==> src/rtl/window_sequencer.sv <==
// window_sequencer: sequences a raster pixel stream into a 7x7 line-memory
// unit and tracks which image pixel the window is centred on.
// Ports:
//   clk, reset          : clock, asynchronous active-high reset
//   frame_start         : one-cycle pulse, starts a frame when idle
//   pixel_valid/pixel_in: raster pixel stream, no backpressure
//   data_enable         : registered shift strobe to the line memories
//   data_in_mau         : registered pixel for the line memories (0 on flush)
//   window_valid        : window is centred on a real pixel (2 cycles after shift)
//   center_col/row      : window centre coordinates
//   border              : window overlaps the image edge
//   frame_done          : one-cycle pulse after the last window
//   busy                : sequencer not idle
//   overrun             : sticky, frame_start seen while busy
module window_sequencer #(
  parameter int IMG_W = 64,
  parameter int IMG_H = 64
) (
  input  logic       clk,
  input  logic       reset,
  input  logic       frame_start,
  input  logic       pixel_valid,
  input  logic [7:0] pixel_in,
  output logic       data_enable,
  output logic [7:0] data_in_mau,
  output logic       window_valid,
  output logic [9:0] center_col,
  output logic [9:0] center_row,
  output logic       border,
  output logic       frame_done,
  output logic       busy,
  output logic       overrun
);

  localparam int LAT_I = 3*IMG_W + 3;
  localparam int N_I   = IMG_W*IMG_H;
  localparam int CW    = $clog2(N_I + LAT_I + 1);

  localparam logic [CW-1:0] LAT_M1  = CW'(LAT_I - 1);
  localparam logic [CW-1:0] N_M1    = CW'(N_I - 1);
  localparam logic [9:0]    COL_MAX = 10'(IMG_W - 1);
  localparam logic [9:0]    COL_HI  = 10'(IMG_W - 4);
  localparam logic [9:0]    ROW_HI  = 10'(IMG_H - 4);

  typedef enum logic [2:0] {
    S_IDLE,
    S_FILL,
    S_STREAM,
    S_FLUSH,
    S_DONE
  } state_t;

  state_t r_state, w_next;

  logic [CW-1:0] r_shift_cnt, r_in_cnt, r_flush_cnt;
  logic [9:0]    r_col, r_row;
  logic [9:0]    r_col1, r_row1;
  logic          r_wv1;
  logic          r_done_d;

  logic w_start, w_shift, w_accept, w_flush, w_win;

  always_ff @(posedge clk or posedge reset) begin
    if (reset) r_state <= S_IDLE;
    else       r_state <= w_next;
  end

  always_comb begin
    w_next   = r_state;
    w_start  = 1'b0;
    w_shift  = 1'b0;
    w_accept = 1'b0;
    w_flush  = 1'b0;
    case (r_state)
      S_IDLE: begin
        if (frame_start) begin
          w_start = 1'b1;
          w_next  = S_FILL;
        end
      end
      S_FILL: begin
        if (pixel_valid) begin
          w_accept = 1'b1;
          w_shift  = 1'b1;
          if (r_shift_cnt == LAT_M1) w_next = S_STREAM;
        end
      end
      S_STREAM: begin
        if (pixel_valid) begin
          w_accept = 1'b1;
          w_shift  = 1'b1;
          if (r_in_cnt == N_M1) w_next = S_FLUSH;
        end
      end
      S_FLUSH: begin
        w_shift = 1'b1;
        w_flush = 1'b1;
        if (r_flush_cnt == LAT_M1) w_next = S_DONE;
      end
      S_DONE:  w_next = S_IDLE;
      default: w_next = S_IDLE;
    endcase
  end

  // Every shift after the fill phase has a real centre pixel, since the
  // frame totals exactly N+LAT shifts.
  assign w_win = w_shift && (r_state != S_FILL);
  assign busy  = (r_state != S_IDLE);

  always_ff @(posedge clk or posedge reset) begin
    if (reset) begin
      r_shift_cnt <= '0;
      r_in_cnt    <= '0;
      r_flush_cnt <= '0;
      r_col       <= '0;
      r_row       <= '0;
    end else if (w_start) begin
      r_shift_cnt <= '0;
      r_in_cnt    <= '0;
      r_flush_cnt <= '0;
      r_col       <= '0;
      r_row       <= '0;
    end else begin
      if (w_shift)  r_shift_cnt <= r_shift_cnt + 1'b1;
      if (w_accept) r_in_cnt    <= r_in_cnt + 1'b1;
      if (w_flush)  r_flush_cnt <= r_flush_cnt + 1'b1;
      if (w_win) begin
        if (r_col == COL_MAX) begin
          r_col <= '0;
          r_row <= r_row + 1'b1;
        end else begin
          r_col <= r_col + 1'b1;
        end
      end
    end
  end

  // Stage 1 feeds the line memories; stage 2 publishes the centre once the
  // memories hold the shifted-in pixel.
  always_ff @(posedge clk or posedge reset) begin
    if (reset) begin
      data_enable  <= 1'b0;
      data_in_mau  <= '0;
      r_wv1        <= 1'b0;
      r_col1       <= '0;
      r_row1       <= '0;
      window_valid <= 1'b0;
      center_col   <= '0;
      center_row   <= '0;
      border       <= 1'b0;
      r_done_d     <= 1'b0;
      frame_done   <= 1'b0;
      overrun      <= 1'b0;
    end else begin
      data_enable <= w_shift;
      if (w_shift) data_in_mau <= w_flush ? 8'h00 : pixel_in;
      r_wv1 <= w_win;
      if (w_win) begin
        r_col1 <= r_col;
        r_row1 <= r_row;
      end
      window_valid <= r_wv1;
      if (r_wv1) begin
        center_col <= r_col1;
        center_row <= r_row1;
      end
      border <= r_wv1 && ((r_col1 < 10'd3) || (r_col1 > COL_HI) ||
                          (r_row1 < 10'd3) || (r_row1 > ROW_HI));
      // Two-stage delay lands frame_done one cycle after the last window.
      r_done_d   <= (r_state == S_DONE);
      frame_done <= r_done_d;
      if (frame_start && (r_state != S_IDLE)) overrun <= 1'b1;
    end
  end

endmodule

==> config.mk <==
export PLATFORM = asap7
export DESIGN_NAME = window_sequencer
export DESIGN_NICKNAME = d
export VERILOG_FILES = /design/src/rtl/window_sequencer.sv
export SDC_FILE = /design/constraint.sdc
export NUM_CORES = 1
export LEC_CHECK = 0
export BUFFER_PORTS_ARGS = -buffer_cell BUFx2_ASAP7_75t_R
export CAP_MARGIN = 20
export CORE_ASPECT_RATIO = 0.9
export CORE_MARGIN = 0.5
export CORE_UTILIZATION = 35
export CORNER = WC
export CTS_BUF_LIST = BUFx16f_ASAP7_75t_R
export CTS_CLUSTER_DIAMETER = 30
export DETAILED_ROUTE_END_ITERATION = 12
export HOLD_SLACK_MARGIN = 15.0
export PLACE_DENSITY_LB_ADDON = 0.12
export SYNTH_ARGS = -nofsm -noshare
export SYNTH_HDL_FRONTEND = slang
export SYNTH_SLANG_ARGS = --single-unit
==> constraint.sdc <==
# times in ps, capacitances in fF
create_clock -name clk -period 1540 [get_ports clk]
set_clock_uncertainty 10 [all_clocks]
set_input_delay 308 -clock clk [delete_from_list [all_inputs] [get_ports clk]]
set_output_delay 308 -clock clk [all_outputs]
set_load 1 [all_outputs]
# Yosys cells after proc, flatten, opt, wreduce, memory -nomap -nowiden

Index checks and enable logic that the tools add are counted.
W data, S select, Z words.

Equal/unequal tests: 15
Reduce and logical (&&, ||, !) cells: 16
Mux-type cells: 26
Order comparisons: 4
$add $sub $neg: 5

Operators by type and width:

| kind                    | count |
|---|---|
| $mux W13                | 6 |
| $mux W10                | 6 |
| $add A13 B1 Y13 const B | 3 |
| $eq A13 B8 Y1 const B   | 2 |
| $add A10 B1 Y10 const B | 2 |
| $gt A10 B6 Y1 const B   | 2 |
| $lt A10 B2 Y1 const B   | 2 |
| $mux W3                 | 6 |
| $eq A13 B12 Y1 const B  | 1 |
| $ne A2 B2 Y1 const B    | 6 |
| $pmux W3 S4             | 1 |
| $eq A10 B6 Y1 const B   | 1 |
| $reduce_bool A2 Y1      | 5 |
| $mux W8                 | 1 |
| $eq A3 B2 Y1 const B    | 2 |
| $reduce_and A6 Y1       | 1 |
| $mux W1                 | 5 |
| $eq A3 B1 Y1 const B    | 1 |
| $eq A3 B3 Y1 const B    | 1 |
| $logic_and A1 B1 Y1     | 3 |
| $logic_not A3 Y1        | 1 |
| $logic_or A1 B1 Y1      | 3 |
| $ne A3 B1 Y1 const B    | 1 |
| $reduce_bool A3 Y1      | 1 |
| 3 further kinds         | 3 |

Input bits: 12
Output and inout port bits: 34
Word-level logic and storage cells: 84
Flip-flop bits (word level): 117

# Depth between registers and ports, before layout

Gate-level depths: netlist of run 1.

Word-level depth: 6
Depth in mapped cells: 7
Depth with buffers taken out: 6

# Worst setup path after synthesis of run 1

No wires, ideal clock.

Path kind: input -> register
From: input port pixel_valid
To: register r_col[4]
Path buffers: 1
Stages on the path: 6
Setup time: 33.9 ps
Required time: 1496.1 ps
Path slack: 927.1 ps
Arrival time: 569.0 ps
Cell sequence: INVx1 AO211x2 BUFx2 OR4x1 XOR2x2 AND2x2

Word-level cells in the longest chain between the ends: 4

Ends and longest elaborated chain:

| element                      | line   | text |
|---|---|---|
| from (decl)                  | 22     | `input logic pixel_valid,` |
| $mux W1                      | 82, 89 |  |
| $pmux W1 S2                  | 74     | `case (r_state)` |
| $logic_and A1 B1 Y1          | 107    | `assign w_win = w_shift && (r_state != S_FILL);` |
| $reduce_bool A2 Y1 (no line) | -      |  |
| to (signal assigned)         | 132    | `r_col <= r_col + 1'b1;` |
| to (decl)                    | 56     | `logic [9:0] r_col, r_row;` |

Every way passes these cells.
A chain may end at the register's enable or synchronous reset.

# Worst setup path after layout of run 1

From: input port pixel_valid
To: register r_row[6]

Word-level cells in the longest chain between the ends: 5

Ends and longest elaborated chain:

| element                      | line   | text |
|---|---|---|
| $mux W1                      | 82, 89 |  |
| $pmux W1 S2                  | 74     |  |
| $logic_and A1 B1 Y1          | 107    |  |
| $reduce_bool A2 Y1 (no line) | -      |  |
| $reduce_and A2 Y1 (no line)  | -      |  |
| to (signal assigned)         | 130    | `r_row <= r_row + 1'b1;` |
| to (decl)                    | 56     |  |

Every way passes these cells.

==> results.py, run 1 <==
metrics = {
    "finish": {
        "stdcell_count": 824,
        "post-route-cell-area_sq_um": 100,
        "drive_gt1_share_pct": 27.1,
        "area_growth_pct": 19.8,
        "antenna_cells": 0,
        "fill_cells": 1196,
        "layout.area.seq_sq_um": 44.4,
        "layout.nets": 715,
        "multi_input_area_sq_um": 34.3,
        "final_cell_mix": "DFFASRHQNx1, TIEHIx1, INVx1",
    },
    "sta": {
        "slew_violations": 0,
        "hold_viol": 0,
        "timing.final.crit_share_pct": 45.9,
        "slew_headroom_pct": 32.7,
        "finalSetupTns_ps": 0,
        "period_needed_ps": 708,
        "clock.fmax_ghz": 1.41,
        "tightest_slew_ps": 215,
        "fin_ws_ps": 832,
        "finalSetupViolCount": 0,
        "rsz0062_at_grt": "false",
    },
    "cts": {
        "clock_latency_ps": 91,
        "cts.sinks": 117,
        "root_buffer": "BUFx16f",
        "cts_resized": 0,
        "hold_buffers": 0,
        "cts_tree": "done",
        "cts_made_buffers": 17,
        "cts_setup_buffers": 0,
        "cts.clk_slew.worst_paths_ps": 16,
        "cts_buffer_depth": 2,
        "cts_max_level": 4,
    },
    "placement": {
        "place_inst": 792,
        "dpl_worst_slack_ps": 757,
        "placed_area_sq_um": 93.4,
        "io_buffers": 45,
        "place_hpwl_um": 944,
        "place.gp.congestion": 0.530,
    },
    "drt": {
        "m4_length_um": 76,
        "wl_per_cell_um": 1.67,
        "avgViaCountPerCell": 6.29,
        "routed_wl_um": 1380,
        "route.detailed.drc": 0,
        "antenna_left": 0,
        "num_vias": 5183,
        "dr_wl_m3_um": 698,
        "wl_m2_um": 575,
        "first_iter_violations": 125,
        "dr.pass1.iters": 4,
    },
    "critical_path": {
        "r2r-end": "r_row[6]",
        "worstSetupPathType": "in2reg",
        "crit_fanout": 33,
        "critPathArrivalTime_ps": 736,
        "r2r_cells": 6,
        "start_kind": "primary input",
        "reg2reg_setup_slack_ps": 900,
        "crit_required_ps": 1569,
        "cp-end-kind": "register",
        "r2r_start": "r_state[2]",
    },
    "power_and_ir_drop": {
        "p_leak_uw": 1.13,
        "vdd_drop_max_mv": 1.10,
        "powerDensity_nw_per_um2": 1540,
        "finalPower_uw": 154,
    },
    "min_path": {
        "hold_path.class": "reg2reg",
        "hold_end": "frame_done",
        "hp-start": "r_done_d",
        "hold_depth": 1,
    },
    "yosys": {
        "ys_ff_latch": 117,
        "synthSimpleGateAreaFrac_pct": 22.8,
        "netlist_area_sq_um": 83.5,
        "synthCells": 543,
        "ys_types": 31,
        "synth_comb_area_leader": "simple AND/OR/NAND/NOR gates",
        "synth_top_area_cell": "DFFASRHQNx1",
        "avgSynthCellArea_sq_um": 0.154,
        "synth-xor-area-share_pct": 4.26,
        "synthAdderAreaFrac_pct": 0.157,
        "synth_compound_area_share_pct": 13.8,
        "ys_seq_area_share_pct": 53.1,
        "synth_top_area_share_pct": 53.1,
        "yosys-top-cells-area": "DFFASRHQNx1, NAND2x1, OA21x2",
        "yosys_warnings": 1,
    },
    "floorplan": {
        "initial_utilization_pct": 35.3,
        "die_w_um": 17.3,
        "ios": 46,
        "num_rows": 54,
        "core_sq_um": 236,
        "die_height_um": 15.6,
        "dieArea_sq_um": 270,
    },
    "global_route": {
        "grt.total_usage_pct": 6.51,
        "grt_max_degree": 61,
        "overflow": 0,
        "grt_pass1_vias": 4868,
        "grt_first_pass_wirelength_um": 2310,
    },
    "status": {
        "status": "finished, final reports clean",
    },
    "flow_run": {
        "maxCapViolations": 0,
    },
}
==> worst max path at each step <==
stage	from	end	slack (ps)	cells past startpoint
final	pixel_valid	r_row[6]	832	7
after global routing	pixel_valid	r_row[6]	815	7
after CTS	pixel_valid	r_row[6]	836	7
after detailed placement	pixel_valid	r_row[6]	757	7
after global placement	pixel_valid	r_row[6]	760	7
after floorplan	reset	border	669	1
==> synth_stat cells, drive strengths merged <==
master,instances
DFFASRHQN,117
INV,64
NAND2,57
OA21,46
OAI21,33
AND3,32
AND2,29
OR3,27
BUF,24
AO21,18
OR4,18
XOR2,18
NOR2,11
AOI21,10
OR2,9
OR5,9
AND4,8
AND5,5
XNOR2,4
AO211,1
MAJ,1
NAND3,1
TIEHI,1
==> metrics by stage <==
stage | hold WS (ps) | util [%]
after CTS | 66.2 | 42.3
after global routing | 64.1 | 42.3
after detailed placement | 70.9 | 39.5
after global placement | 71.0 | 39.5
after floorplan | 57.2 | -
final | 54.8 | 42.3
==> registers in the layout, summed over array words and instances (netlist names), 3 cells and up <==
register and flops:
r_shift_cnt 13, r_row 10, center_row 10, data_in_mau 8, center_col 10, r_col1 10, r_col 10, r_row1 10
r_flush_cnt 13, r_in_cnt 13, r_state 3
==> cells by family (layout without fill, tap and decap cells) <==
logic type | count (synthesis) | in the layout
AOI/OAI and AO/OA | 108 | 108
xor gates and xnor gates | 22 | 22
adders and majority gates | 1 | 1
buffers and inverters | 88 | 145
DFF | 117 | 117
other | 1 | 117
and+or+nand+nor | 206 | 206
==> metal layers <==
metal	track usage, %	share of wire (%)	vias to the layer above
M1	-	-	2015
M2	14.7	42	2954
M3	13.3	51	177
M4	2.23	5.5	37
M5	1.61	2.1	0
M6	0	0	0
M7	0	0	-
==> worst max-delay path: stages <==
cell and delay (ps):
BUFx2 29, INVx1 30, AO211x2 103, INVx2 119
AND5x1 66, XNOR2x2 43, AND2x2 28
==> area by class of cell <==
type                       count  share of cell area, %
sequential                   117                   44.4
multi-input combinational    337                   34.3
clock buffer                  17                   5.46
tie                          117                   5.12
timing repair buffer          49                   3.62
tap                          108                   3.15
inverter                      64                   2.87
clock inverter                15                   1.14
==> where the power goes <==
group	leakage [uW]	switching, uW	internal, uW
clock	0.137	35.1	62.2
sequential	0.285	0.419	50.7
combinational	0.710	3.40	1.03
total	1.13	38.9	114
Note: power is estimated with default switching activity, not from simulation.
==> inputs of run 2 (changes only) <==
- ABC_AREA: not set -> 1
- clock period: 1540 -> 710 ps (I/O delays scaled with it)
==> run 2 against run 1 <==
Compared with the run above:
- critical path depth unchanged
- via count up 14%
- first-iteration DRC count down 41%
- register-to-register slack worse by 740 ps
- worst setup slack worse by 680 ps
- largest cell class unchanged
==> results.py, run 2 <==
metrics = {
    "global_route": {
        "grt_first_pass_wirelength_um": 2670,
        "overflow": 0,
        "grt_pass1_vias": 5311,
        "grt.total_usage_pct": 7.10,
        "grt_max_degree": 66,
    },
    "yosys": {
        "avgSynthCellArea_sq_um": 0.143,
        "synth_top_area_cell": "DFFASRHQNx1",
        "synthFlopType": "DFFASRHQNx1",
        "ys_ff_latch": 117,
        "post-synth-top-count-cell": "DFFASRHQNx1",
        "async_flop_share_pct": 100,
        "synthCells": 637,
        "synth_top_cells_by_count": "DFFASRHQNx1, INVx1, NOR2x1, AO21x1, NAND2x1",
        "yosys_warnings": 1,
        "yosys-top-cells-area": "DFFASRHQNx1, NOR2x1, AO21x1",
        "netlist_area_sq_um": 91.1,
        "synth_top_area_share_pct": 48.7,
        "ys_types": 34,
        "ys_seq_area_share_pct": 48.7,
    },
    "sta": {
        "clock.fmax_ghz": 1.80,
        "timing.final.crit_share_pct": 78.1,
        "slew_headroom_pct": 22.4,
        "finalSetupViolCount": 0,
        "finalSetupTns_ps": 0,
        "hold_viol": 0,
        "period_needed_ps": 554,
        "tightest_slew_ps": 248,
        "slew_violations": 0,
        "fin_ws_ps": 156,
        "rsz0062_at_grt": "false",
    },
    "critical_path": {
        "worstSetupPathType": "reg2reg",
        "cp-end-kind": "register",
        "start_kind": "register",
        "critical_path.top_delay_family": "simple AND/OR/NAND/NOR gates",
        "crit_fanout": 21,
        "path_cells": "AND2x4 > NAND2x2 > NOR2x2 > BUFx2 > NOR3x1 > NAND2x1 > OAI21x1",
        "crit_required_ps": 767,
        "crit_cells": 7,
        "critPathArrivalTime_ps": 612,
        "cp_slowest_stage_delay_ps": 116,
        "cpMaxStageDelayCell": "BUFx2",
        "cp_num_buf_inv": 1,
        "r2r_cells": 7,
    },
    "floorplan": {
        "die_height_um": 16.3,
        "initial_utilization_pct": 35.5,
        "core_sq_um": 256,
        "dieArea_sq_um": 293,
        "ios": 46,
        "num_rows": 56,
        "die_w_um": 18.0,
    },
    "flow_run": {
        "maxCapViolations": 0,
    },
    "finish": {
        "layout.nets": 815,
        "reg.largest.list": "r_flush_cnt (13), r_in_cnt (13), r_shift_cnt (13)",
        "final_cell_mix": "DFFASRHQNx1, TIEHIx1, INVx1",
        "antenna_cells": 0,
        "drive_gt1_share_pct": 19.4,
        "fill_cells": 1302,
        "area_growth_pct": 19.8,
    },
    "placement": {
        "place_hpwl_um": 1150,
        "place.gp.congestion": 0.538,
        "io_buffers": 45,
        "dpl_worst_slack_ps": 145,
    },
    "drt": {
        "dr.pass1.iters": 3,
        "first_iter_violations": 74,
        "wl_per_cell_um": 1.76,
        "route.detailed.drc": 0,
        "routed_wl_um": 1630,
        "num_vias": 5900,
        "antenna_left": 0,
        "avgViaCountPerCell": 6.36,
    },
    "cts": {
        "cts_setup_buffers": 0,
        "clock_latency_ps": 88,
        "cts_buffer_depth": 2,
        "cts_made_buffers": 17,
        "hold_buffers": 0,
        "cts_tree": "done",
        "cts_resized": 0,
        "root_buffer": "BUFx16f",
        "cts.clk_slew.worst_paths_ps": 17,
        "cts.sinks": 117,
        "cts_max_level": 4,
    },
    "min_path": {
        "hold_depth": 1,
        "hold_path.class": "reg2reg",
    },
    "power_and_ir_drop": {
        "vdd_drop_max_mv": 2.65,
        "p_leak_uw": 1.10,
        "powerDensity_nw_per_um2": 5970,
    },
    "status": {
        "status": "finished, final reports clean",
    },
}
run 2: final timing paths:
check | start | endpoint | slack, ps
max | r_state[2] | r_row[9] | 156
min | r_done_d | frame_done | 49
max reg2reg | r_state[2] | r_row[9] | 156
min reg2reg | r_done_d | frame_done | 49
max in group asynchronous | reset | r_row[6] | 390
min in group asynchronous | reset | data_in_mau[4] | 101
run 2: power by group:
part           leakage (uW)  switching [uW]  internal [uW]
Sequential            0.229            33.2            158
Clock                 0.146            85.6            138
Combinational         0.726             142           92.5
Total                  1.10             261            389
run 2: cells by family (layout without fill, tap and decap cells):
group / count (synthesis) / in the layout / synth area share (%)
and+or+nand+nor: 228 / 228 / 24.2
DFF: 117 / 117 / 48.7
AOI/OAI and AO/OA: 150 / 150 / 17.8
buffers and inverters: 131 / 194 / 7.49
other: 1 / 117 / 0.0480
xor gates and xnor gates: 10 / 10 / 1.76
run 2: cell type report:
| cell class | instances | area, sq um | share of cell area [%] |
|---|---|---|---|
| multi-input cells | 388 | 39.8 | 36.5 |
| clock inverters | 15 | 2.14 | 1.96 |
| well taps | 112 | 3.27 | 2.99 |
| repair buffers | 51 | 3.81 | 3.49 |
| flip-flops and latches | 117 | 44.4 | 40.7 |
| clock buffers | 17 | 5.45 | 5.00 |
| inverters | 111 | 5.10 | 4.68 |
| tie cells | 117 | 5.12 | 4.69 |
run 2: through the flow:
step	std cells	area [sq um]	power, uW	utilization, %	hold WS [ps]
global placement	896	101	429	39.6	63.4
finish	928	109	651	42.6	48.9
floorplan	753	96.1	402	-	57.2
detailed placement	896	101	431	39.6	62.8
CTS	928	109	658	42.6	58.5
global route	928	109	678	42.6	54.3
run 2: routing by layer:
layer	GRT usage (%)	vias to the layer above	wire [um]
M4	2.01	29	110
M5	1.58	0	25
M2	18.5	3369	757
M7	0	-	0
M1	-	2260	-
M6	0	0	0
M3	13.0	242	739
